--- config.mk ---
export PLATFORM = asap7
export DESIGN_NAME = fetch_queue
export DESIGN_NICKNAME = d
export VERILOG_FILES = /design/src/rtl/fetch_queue.sv
export SDC_FILE = /design/constraint.sdc
export NUM_CORES = 1
export LEC_CHECK = 0
export BUFFER_PORTS_ARGS = -buffer_cell BUFx2_ASAP7_75t_R
export CORE_MARGIN = 2
export CORE_UTILIZATION = 61
export CORNER = TC
export DETAILED_ROUTE_END_ITERATION = 8
export GPL_TIMING_DRIVEN = 0
export PLACE_DENSITY = 0.89
export SETUP_SLACK_MARGIN = 50.0
export SYNTH_ARGS = -nofsm -noshare
export SYNTH_HDL_FRONTEND = slang
export SYNTH_SLANG_ARGS = --single-unit
export TNS_END_PERCENT = 20
--- constraint.sdc ---
# times in ps, capacitances in fF
create_clock -name clk -period 604 [get_ports clk]
set_input_delay 151 -clock clk [delete_from_list [all_inputs] [get_ports clk]]
set_output_delay 151 -clock clk [all_outputs]
set_load 1 [all_outputs]
--- src/rtl/fetch_queue.sv ---
// rtl/fetch_queue.sv - prefetching instruction fetch unit with a DEPTH-entry instruction/pc queue
module fetch_queue #(
  parameter int M_WIDTH    = 8,
  parameter int INST_WIDTH = 16,
  parameter int DEPTH      = 4
) (
  input  logic                       clk,
  input  logic                       rst,
  input  logic                       en,
  input  logic                       redirect,
  input  logic [M_WIDTH-1:0]         redirect_pc,
  input  logic [M_WIDTH-1:0]         mem_data,
  input  logic                       mem_ready,
  output logic                       mem_req,
  output logic [M_WIDTH-1:0]         addr,
  output logic [INST_WIDTH-1:0]      inst_out,
  output logic [M_WIDTH-1:0]         inst_pc,
  output logic                       inst_valid,
  input  logic                       inst_ack,
  output logic [$clog2(DEPTH+1)-1:0] count
);

  localparam int BEATS = INST_WIDTH / M_WIDTH;
  localparam int BW    = (BEATS > 1) ? $clog2(BEATS) : 1;
  localparam int PW    = $clog2(DEPTH);
  localparam int CW    = $clog2(DEPTH + 1);

  typedef enum logic [1:0] {IDLE, REQ, DRAIN} state_t;

  state_t                state;
  logic [M_WIDTH-1:0]    fetch_pc;
  logic [M_WIDTH-1:0]    cur_pc;
  logic [BW-1:0]         beat;
  logic [INST_WIDTH-1:0] asm_q;
  logic [INST_WIDTH-1:0] push_data;
  logic [INST_WIDTH-1:0] q_inst [DEPTH];
  logic [M_WIDTH-1:0]    q_pc   [DEPTH];
  logic [PW-1:0]         wr_ptr;
  logic [PW-1:0]         rd_ptr;
  logic [CW-1:0]         count_next;
  logic                  beat_done;
  logic                  last_beat;
  logic                  push;
  logic                  pop;

  assign beat_done  = mem_req && mem_ready;
  assign last_beat  = (beat == BW'(BEATS - 1));
  assign push       = (state == REQ) && beat_done && last_beat && !redirect;
  assign pop        = inst_valid && inst_ack && !redirect;
  assign count_next = count + CW'(push) - CW'(pop);

  // The final beat bypasses the assembly register so it can be pushed on its own edge.
  always_comb begin
    push_data = asm_q;
    push_data[int'(beat)*M_WIDTH +: M_WIDTH] = mem_data;
  end

  always_ff @(posedge clk or posedge rst) begin
    if (rst) begin
      state    <= IDLE;
      fetch_pc <= '0;
      cur_pc   <= '0;
      beat     <= '0;
      asm_q    <= '0;
      mem_req  <= 1'b0;
      addr     <= '0;
    end else begin
      case (state)
        IDLE: begin
          if (redirect) begin
            fetch_pc <= redirect_pc;
          end else if (en && (count < CW'(DEPTH))) begin
            state   <= REQ;
            mem_req <= 1'b1;
            addr    <= fetch_pc;
            cur_pc  <= fetch_pc;
            beat    <= '0;
          end
        end
        REQ: begin
          if (redirect) begin
            fetch_pc <= redirect_pc;
            beat     <= '0;
            // A beat landing with the redirect is simply dropped; otherwise it must be drained.
            if (beat_done) begin
              state   <= IDLE;
              mem_req <= 1'b0;
            end else begin
              state <= DRAIN;
            end
          end else if (beat_done) begin
            asm_q    <= push_data;
            fetch_pc <= fetch_pc + M_WIDTH'(1);
            addr     <= addr + M_WIDTH'(1);
            if (last_beat) begin
              beat <= '0;
              if (en && (count_next < CW'(DEPTH))) begin
                cur_pc <= fetch_pc + M_WIDTH'(1);
              end else begin
                state   <= IDLE;
                mem_req <= 1'b0;
              end
            end else begin
              beat <= beat + BW'(1);
            end
          end
        end
        DRAIN: begin
          if (redirect) fetch_pc <= redirect_pc;
          if (mem_ready) begin
            state   <= IDLE;
            mem_req <= 1'b0;
          end
        end
        default: begin
          state   <= IDLE;
          mem_req <= 1'b0;
        end
      endcase
    end
  end

  always_ff @(posedge clk or posedge rst) begin
    if (rst) begin
      wr_ptr <= '0;
      rd_ptr <= '0;
      count  <= '0;
    end else if (redirect) begin
      wr_ptr <= '0;
      rd_ptr <= '0;
      count  <= '0;
    end else begin
      if (push) wr_ptr <= wr_ptr + PW'(1);
      if (pop)  rd_ptr <= rd_ptr + PW'(1);
      count <= count_next;
    end
  end

  always_ff @(posedge clk) begin
    if (push) begin
      q_inst[wr_ptr] <= push_data;
      q_pc[wr_ptr]   <= cur_pc;
    end
  end

  assign inst_valid = (count != '0);
  assign inst_out   = inst_valid ? q_inst[rd_ptr] : '0;
  assign inst_pc    = inst_valid ? q_pc[rd_ptr]   : '0;

endmodule

==> flow_results.xml, run 1 <==
<?xml version="1.0" encoding="UTF-8"?>
<metrics>
  <group name="outcome">
    <metric name="run_status" unit="">finished clean</metric>
  </group>
  <group name="route">
    <metric name="remaining_drc_errors" unit="">0</metric>
    <metric name="via_count" unit="">7855</metric>
    <metric name="final_antenna_net_count" unit="">0</metric>
    <metric name="routedWlPerCell" unit="µm">2.02</metric>
    <metric name="wl" unit="mm">2.16</metric>
    <metric name="drt_pre_antenna_iters" unit="">4</metric>
    <metric name="detailedRoute.firstIterationViolations" unit="">189</metric>
    <metric name="route.detailed.vias_per_inst" unit="">7.35</metric>
  </group>
  <group name="sta">
    <metric name="period_needed" unit="ps">487</metric>
    <metric name="setup_repair_after_global_routing_missed_its_margin" unit="">no</metric>
    <metric name="totalNegativeSetupSlack" unit="ps">0</metric>
    <metric name="timing.max_slew.rel_slack" unit="">0.635</metric>
    <metric name="setup_viol" unit="">0</metric>
    <metric name="final_hold_vio_count" unit="">0</metric>
    <metric name="timing_worst_slew_pin_value" unit="ps">117</metric>
    <metric name="hold_ws" unit="ps">54.4</metric>
    <metric name="timing.final.crit_share" unit="">0.806</metric>
    <metric name="finClkSkew" unit="ps">5.26</metric>
    <metric name="fmax" unit="GHz">2.05</metric>
    <metric name="maxSlewViolCount" unit="">0</metric>
  </group>
  <group name="yosys">
    <metric name="seq_area_frac_synth" unit="">0.429</metric>
    <metric name="netlist_area" unit="µm²">110</metric>
    <metric name="yosys_warnings" unit="">1</metric>
    <metric name="ys_types" unit="">33</metric>
    <metric name="synth_cells" unit="">830</metric>
    <metric name="syn-mean-instance-area" unit="µm²">0.133</metric>
    <metric name="count_of_state_elements_after_synthesis" unit="">147</metric>
  </group>
  <group name="final_layout">
    <metric name="nets" unit="">981</metric>
    <metric name="layout.filler_cells" unit="">860</metric>
    <metric name="area_growth" unit="%">14.0</metric>
    <metric name="fin_area" unit="µm²">126</metric>
    <metric name="layout.cells.most_common_list" unit="">NAND2x1 (148), OA21x2 (125), BUFx2 (102)</metric>
    <metric name="final_core_util" unit="">0.711</metric>
    <metric name="fraction_of_final_layout_cells_sized_beyond_drive_strength_1" unit="">0.402</metric>
    <metric name="antenna_cells" unit="">0</metric>
    <metric name="layout_commonest_cell" unit="">NAND2x1</metric>
  </group>
  <group name="global_route">
    <metric name="globalRoute.totalOverflow" unit="">0</metric>
    <metric name="gr-max-usage-layer" unit="">M2</metric>
    <metric name="grt_util_m3" unit="">0.165</metric>
    <metric name="grt.total_usage" unit="">0.0859</metric>
    <metric name="first_pass_grt_wire_length" unit="mm">3.45</metric>
    <metric name="grt_pass1_vias" unit="">6957</metric>
    <metric name="grt.m2_usage" unit="">0.209</metric>
    <metric name="global_route.usage.m4" unit="">0.0237</metric>
    <metric name="maximum_number_of_pins_on_one_net_before_global_route_repair" unit="">28</metric>
  </group>
  <group name="clock_tree">
    <metric name="tritoncts" unit="">done</metric>
    <metric name="clk_root_buffer_cell" unit="">BUFx4</metric>
    <metric name="htree_num_levels" unit="">4</metric>
    <metric name="sinks_on_clock_net" unit="">147</metric>
    <metric name="numCtsBuffers" unit="">17</metric>
    <metric name="insertion_delay" unit="ps">84</metric>
    <metric name="clk_pin_slew" unit="ps">15</metric>
    <metric name="post_cts.repair.setup_buffers" unit="">0</metric>
    <metric name="buffer_depth_of_the_longest_clock_path" unit="">2</metric>
    <metric name="post_cts_resized" unit="">0</metric>
    <metric name="cts_hold_repair.buffers" unit="">0</metric>
  </group>
  <group name="setup_path">
    <metric name="path_common_cell" unit="">BUFx2</metric>
    <metric name="worstSetupEndpointType" unit="">primary output</metric>
    <metric name="critical_path.slowest_cell" unit="">DFFASRHQNx1</metric>
    <metric name="crit_required" unit="ps">453</metric>
    <metric name="worst-path-max-fanout" unit="">10</metric>
    <metric name="worst_path_cell_chain" unit="">BUFx2 -&gt; BUFx2 -&gt; BUFx2 -&gt; OA211x2 -&gt; OA21x2 -&gt; BUFx2</metric>
    <metric name="worst-r2r-setup-slack" unit="ps">119</metric>
    <metric name="critPathArrivalTime" unit="ps">336</metric>
    <metric name="slowest_delay" unit="ps">55</metric>
    <metric name="startpoint_type" unit="">register</metric>
    <metric name="worst-setup-path-type" unit="">register to primary output</metric>
  </group>
  <group name="place">
    <metric name="detailedPlacementHpwl" unit="mm">1.61</metric>
    <metric name="gp_congestion" unit="">0.558</metric>
    <metric name="dpl_cell_area" unit="µm²">120</metric>
    <metric name="io_buffer_count" unit="">58</metric>
  </group>
  <group name="power_and_ir_drop">
    <metric name="power.share.switching" unit="">0.351</metric>
    <metric name="sequentialPowerShare" unit="">0.341</metric>
    <metric name="power_density" unit="mW/mm²">10700</metric>
    <metric name="power.combinational.fraction" unit="">0.441</metric>
    <metric name="clock_power_share" unit="">0.218</metric>
    <metric name="p_leak" unit="nW">112</metric>
    <metric name="max-vdd-ir-drop" unit="µV">2930</metric>
    <metric name="internal-power" unit="mW">0.874</metric>
    <metric name="total_switching_power" unit="mW">0.473</metric>
    <metric name="power" unit="mW">1.35</metric>
  </group>
  <group name="floorplan">
    <metric name="floorplan.core_area" unit="µm²">177</metric>
    <metric name="core.rowCount" unit="">49</metric>
    <metric name="die_height" unit="µm">17.5</metric>
    <metric name="initial_core_utilization" unit="">0.623</metric>
    <metric name="total_die_area" unit="µm²">305</metric>
    <metric name="pin_count" unit="">59</metric>
    <metric name="die_w" unit="µm">17.5</metric>
  </group>
  <group name="run">
    <metric name="cap_violations" unit="">0</metric>
  </group>
  <group name="hold_path">
    <metric name="min_path_type" unit="">register to register</metric>
  </group>
</metrics>
[flip-flops by register name, indices dropped and copies added, names as in the netlist]
register and cells:
mem_req 1, cur_pc 8, beat 1, asm_q 16
q_pc 32, addr 8, rd_ptr 2, count 3
fetch_pc 8, q_inst 64, state 2, wr_ptr 2
[Yosys cell counts (all sizes together)]
library cell / number / area share
NAND2: 148 / 0.12
OA21: 125 / 0.12
DFFHQN: 96 / 0.25
INV: 77 / 0.031
BUF: 58 / 0.042
OA211: 53 / 0.056
DFFASRHQN: 51 / 0.18
AO21: 39 / 0.031
AOI21: 28 / 0.030
AND2: 26 / 0.021
OAI21: 25 / 0.026
OR2: 17 / 0.013
OR3: 15 / 0.012
AND3: 14 / 0.011
NOR2: 14 / 0.011
XNOR2: 13 / 0.019
OR4: 8 / 0.0074
AO32: 6 / 0.0063
AO22: 4 / 0.0048
OR5: 3 / 0.0033
OA22: 2 / 0.0026
AND4: 1 / 0.00092
AND5: 1 / 0.0026
AO221: 1 / 0.0013
AOI22: 1 / 0.0013
FA: 1 / 0.0018
NAND3: 1 / 0.0015
OAI22: 1 / 0.0013
TIEHI: 1 / 0.00040
[critical path: cells and delay by family, from the launching register on]
kind | cells | cell delay (ps)
buffers and inverters | 4 | 130
flip-flops | 1 | 55
AO/OA/AOI/OAI | 2 | 63
[power groups by stage]
stage / Combinational (mW) / Clock (mW) / Sequential [mW]
2_1_floorplan: 0.470 / 0 / 0.457
3_3_place_gp: 0.585 / 0 / 0.466
3_5_place_dp: 0.591 / 0 / 0.467
4_1_cts: 0.594 / 0.294 / 0.459
5_1_grt: 0.620 / 0.303 / 0.464
6_report: 0.594 / 0.294 / 0.460
[final cells by class]
cell class | count | area [µm²] | share of cell area
timing repair buffer | 59 | 4.55 | 0.0361
clock buffer | 22 | 4.87 | 0.0387
multi-input combinational | 547 | 55.0 | 0.437
tie | 51 | 2.23 | 0.0177
buffer | 58 | 4.68 | 0.0372
inverter | 77 | 3.43 | 0.0272
clock inverter | 9 | 0.962 | 0.00764
tap | 98 | 2.86 | 0.0227
sequential | 147 | 47.3 | 0.376
[layer usage]
metal	up-vias	routed length [µm]
M1	2987	-
M2	4246	823
M3	567	1030
M4	55	255
M5	0	50
M6	0	0
M7	-	0
[path summary, 6_finish.rpt]
kind / endpoint / from / depth (start not counted)
setup / recovery: inst_out[1] / rd_ptr[1] / 6
hold / removal: q_pc[1][0] / q_pc[1][0] / 1
setup reg to reg: cur_pc[5] / count[2] / 11
hold reg to reg: q_pc[1][0] / q_pc[1][0] / 1
max in group asynchronous: addr[2] / rst / 3
min in group asynchronous: asm_q[6] / rst / 2
[logic make-up after synthesis]
group / count (synthesis) / synth area share
flip-flops: 147 / 0.429
other: 1 / 0.000396
buffers and inverters: 135 / 0.0733
adder cells (fa/ha/maj): 1 / 0.00185
XOR/XNOR: 13 / 0.0189
AO/OA/AOI/OAI: 285 / 0.276
AND/OR/NAND/NOR: 248 / 0.201
[metrics by stage]
step / worst slack [ps] / cells
after floorplan: 102 / 880
after global placement: 59.0 / 1036
after detailed placement: 53.3 / 1037
after CTS: 117 / 1068
after global routing: 105 / 1068
final: 117 / 1068
(Power assumes the default switching activity.)
==> inputs of run 2 (changes only) <==
--- a/config.mk
+++ b/config.mk
@@ -7,11 +7,11 @@
 export LEC_CHECK = 0
 export BUFFER_PORTS_ARGS = -buffer_cell BUFx2_ASAP7_75t_R
 export CORE_MARGIN = 2
-export CORE_UTILIZATION = 61
+export CORE_UTILIZATION = 55
 export CORNER = TC
 export DETAILED_ROUTE_END_ITERATION = 8
 export GPL_TIMING_DRIVEN = 0
-export PLACE_DENSITY = 0.89
+export PLACE_DENSITY = 0.85
 export SETUP_SLACK_MARGIN = 50.0
 export SYNTH_ARGS = -nofsm -noshare
 export SYNTH_HDL_FRONTEND = slang
==> constraint.sdc (replaced) <==
# times in ps, capacitances in fF
create_clock -name clk -period 440 [get_ports clk]
set_input_delay 110 -clock clk [delete_from_list [all_inputs] [get_ports clk]]
set_output_delay 110 -clock clk [all_outputs]
set_load 1 [all_outputs]
==> run 2 against run 1 <==
  * Combinational power grew 45%
  * Critical path type unchanged
  * Clock power grew 51%
  * Die area grew 8.4%
  * Non-clock buffer count grew 14
  * Worst hold slack lost 7.9 ps
  * First-iteration DRC count grew 1.6%
  * Global-route usage shrank 0.26 points
  * Register-to-register slack lost 77 ps
  * Count of clock-buffer cells in the layout grew 1
  * Sequential power grew 36%
  * Total power grew 43%
==> flow_results.xml, run 2 (same netlist as run 1, synthesis figures left out) <==
<?xml version="1.0" encoding="UTF-8"?>
<metrics>
  <group name="outcome">
    <metric name="run_status" unit="">finished clean</metric>
  </group>
  <group name="place">
    <metric name="gp_congestion" unit="">0.571</metric>
    <metric name="pre_cts_ws" unit="ps">-37.3</metric>
    <metric name="detailedPlacementHpwl" unit="mm">1.64</metric>
    <metric name="io_buffer_count" unit="">58</metric>
    <metric name="dpl_cell_area" unit="µm²">120</metric>
    <metric name="numPlacedInstances" unit="">1041</metric>
  </group>
  <group name="power_and_ir_drop">
    <metric name="clock_power_share" unit="">0.231</metric>
    <metric name="total_switching_power" unit="mW">0.671</metric>
    <metric name="power" unit="mW">1.93</metric>
    <metric name="internal-power" unit="mW">1.26</metric>
    <metric name="p_leak" unit="nW">120</metric>
    <metric name="sequentialPowerShare" unit="">0.324</metric>
    <metric name="max-vdd-ir-drop" unit="µV">4040</metric>
    <metric name="power_density" unit="mW/mm²">14900</metric>
    <metric name="power.share.switching" unit="">0.348</metric>
    <metric name="power.combinational.fraction" unit="">0.445</metric>
  </group>
  <group name="floorplan">
    <metric name="die_w" unit="µm">18.2</metric>
    <metric name="total_die_area" unit="µm²">330</metric>
    <metric name="core.rowCount" unit="">51</metric>
    <metric name="initial_core_utilization" unit="">0.569</metric>
    <metric name="die_height" unit="µm">18.2</metric>
    <metric name="floorplan.core_area" unit="µm²">194</metric>
    <metric name="pin_count" unit="">59</metric>
  </group>
  <group name="sta">
    <metric name="final_hold_vio_count" unit="">0</metric>
    <metric name="timing_worst_slew_pin_value" unit="ps">112</metric>
    <metric name="timing.max_slew.rel_slack" unit="">0.651</metric>
    <metric name="fmax" unit="GHz">2.46</metric>
    <metric name="final_critical_path_setup_slack" unit="ps">32.7</metric>
    <metric name="period_needed" unit="ps">407</metric>
    <metric name="hold_ws" unit="ps">46.5</metric>
    <metric name="totalNegativeSetupSlack" unit="ps">0</metric>
    <metric name="timing.final.crit_share" unit="">0.926</metric>
    <metric name="finClkSkew" unit="ps">6.16</metric>
    <metric name="maxSlewViolCount" unit="">0</metric>
    <metric name="setup_viol" unit="">0</metric>
    <metric name="setup_repair_after_global_routing_missed_its_margin" unit="">yes</metric>
  </group>
  <group name="final_layout">
    <metric name="fin_area" unit="µm²">129</metric>
    <metric name="area_growth" unit="%">17.1</metric>
    <metric name="area.sequential" unit="µm²">47.3</metric>
    <metric name="layout.cells.most_common_list" unit="">NAND2x1 (146), OA21x2 (125), DFFHQNx1 (96)</metric>
    <metric name="top_flop_regs" unit="">q_inst (64), q_pc (32), asm_q (16)</metric>
    <metric name="fraction_of_final_layout_cells_sized_beyond_drive_strength_1" unit="">0.416</metric>
    <metric name="antenna_cells" unit="">0</metric>
    <metric name="layout.cells.non_filler" unit="">1087</metric>
    <metric name="largest_register" unit="">q_inst</metric>
    <metric name="layout.filler_cells" unit="">986</metric>
    <metric name="multi_input_area" unit="µm²">55.3</metric>
    <metric name="final_core_util" unit="">0.667</metric>
    <metric name="largest_register_ff_count" unit="">64</metric>
    <metric name="layout_commonest_cell" unit="">NAND2x1</metric>
    <metric name="nets" unit="">995</metric>
  </group>
  <group name="setup_path">
    <metric name="critPathArrivalTime" unit="ps">297</metric>
    <metric name="worstSetupEndpointType" unit="">primary output</metric>
    <metric name="path_common_cell" unit="">BUFx6f</metric>
    <metric name="worst_path_cell_chain" unit="">BUFx6f -&gt; BUFx12f -&gt; BUFx6f -&gt; NAND2x1 -&gt; OA211x2 -&gt; OA21x2 -&gt; BUFx3</metric>
    <metric name="slowest_delay" unit="ps">64</metric>
    <metric name="crit_required" unit="ps">330</metric>
    <metric name="worst-path-max-fanout" unit="">5</metric>
    <metric name="startpoint_type" unit="">register</metric>
    <metric name="critical_path.slowest_cell" unit="">DFFASRHQNx1</metric>
    <metric name="worst-setup-path-type" unit="">register to primary output</metric>
  </group>
  <group name="run">
    <metric name="cap_violations" unit="">0</metric>
  </group>
  <group name="route">
    <metric name="maxUsedRoutingLayer" unit="">M6</metric>
    <metric name="detailroute.wirelength.m4" unit="µm">237</metric>
    <metric name="final_antenna_net_count" unit="">0</metric>
    <metric name="via_count" unit="">7850</metric>
    <metric name="detailedRoute.firstIterationViolations" unit="">192</metric>
    <metric name="wl_m2" unit="µm">852</metric>
    <metric name="route.detailed.vias_per_inst" unit="">7.22</metric>
    <metric name="remaining_drc_errors" unit="">0</metric>
    <metric name="routedWlPerCell" unit="µm">2.07</metric>
    <metric name="m3WireLength" unit="mm">1.10</metric>
    <metric name="wl" unit="mm">2.25</metric>
    <metric name="drt_pre_antenna_iters" unit="">6</metric>
  </group>
  <group name="clock_tree">
    <metric name="clk_root_buffer_cell" unit="">BUFx4</metric>
    <metric name="sinks_on_clock_net" unit="">147</metric>
    <metric name="numCtsBuffers" unit="">17</metric>
    <metric name="htree_num_levels" unit="">4</metric>
    <metric name="clk_pin_slew" unit="ps">16</metric>
    <metric name="insertion_delay" unit="ps">86</metric>
    <metric name="buffer_depth_of_the_longest_clock_path" unit="">2</metric>
    <metric name="tritoncts" unit="">done</metric>
  </group>
  <group name="global_route">
    <metric name="first_pass_grt_wire_length" unit="mm">3.56</metric>
    <metric name="grt.total_usage" unit="">0.0833</metric>
    <metric name="maximum_number_of_pins_on_one_net_before_global_route_repair" unit="">30</metric>
    <metric name="grt_pass1_vias" unit="">7035</metric>
    <metric name="globalRoute.totalOverflow" unit="">0</metric>
  </group>
  <group name="hold_path">
    <metric name="min_path_type" unit="">input pin to async pin</metric>
  </group>
</metrics>
-- run 2: power by group through the flow --
stage | Clock (mW) | Combinational (mW) | Sequential, mW
final | 0.445 | 0.859 | 0.626
after global routing | 0.459 | 0.899 | 0.632
after CTS | 0.446 | 0.858 | 0.625
after detailed placement | 0 | 0.817 | 0.641
after global placement | 0 | 0.809 | 0.640
after floorplan | 0 | 0.647 | 0.628
-- run 2: routing by layer --
metal  track usage  vias up
M6               0        0
M3           0.167      499
M1               -     3015
M4          0.0241       51
M2           0.195     4283
M7               0        -
M5          0.0184        2
-- run 2: cell type report --
cell class,instances,area share
plain buffers,58,0.0442
clock buffers,23,0.0420
clock inverters,9,0.00845
inverters,77,0.0267
multi-input cells,547,0.427
flip-flops and latches,147,0.366
well taps,102,0.0230
tie cells,51,0.0172
repair buffers,73,0.0453
-- run 2: path summary, 6_finish.rpt --
check	startpoint	to	slack, ps	cells past startpoint
worst max-delay path	rd_ptr[1]	inst_out[15]	33	7
worst min-delay path	rst	asm_q[9]	46	2
max in group asynchronous	rst	addr[4]	307	3
worst min register to register	q_pc[1][6]	q_pc[1][6]	53	1
worst max register to register	count[0]	cur_pc[3]	43	11
min in group clk	redirect_pc[4]	fetch_pc[4]	50	3
-- run 2: repair_timing --
item / in CTS / in global routing
hold buffers: 0 / 0
setup endpoints to repair: 35 / 33
pin swaps: 7 / 0
setup buffers: 12 / 0
gates cloned: 2 / 0
resized for setup: 35 / 3
endpoints found under the hold margin: 0 / 0
-- run 2: worst max-delay path: cells and delay by family (launching register included) --
kind,cells,cell delay [ps]
compound gates,2,59
buf+inv,4,80
flops,1,64
simple gates,1,8
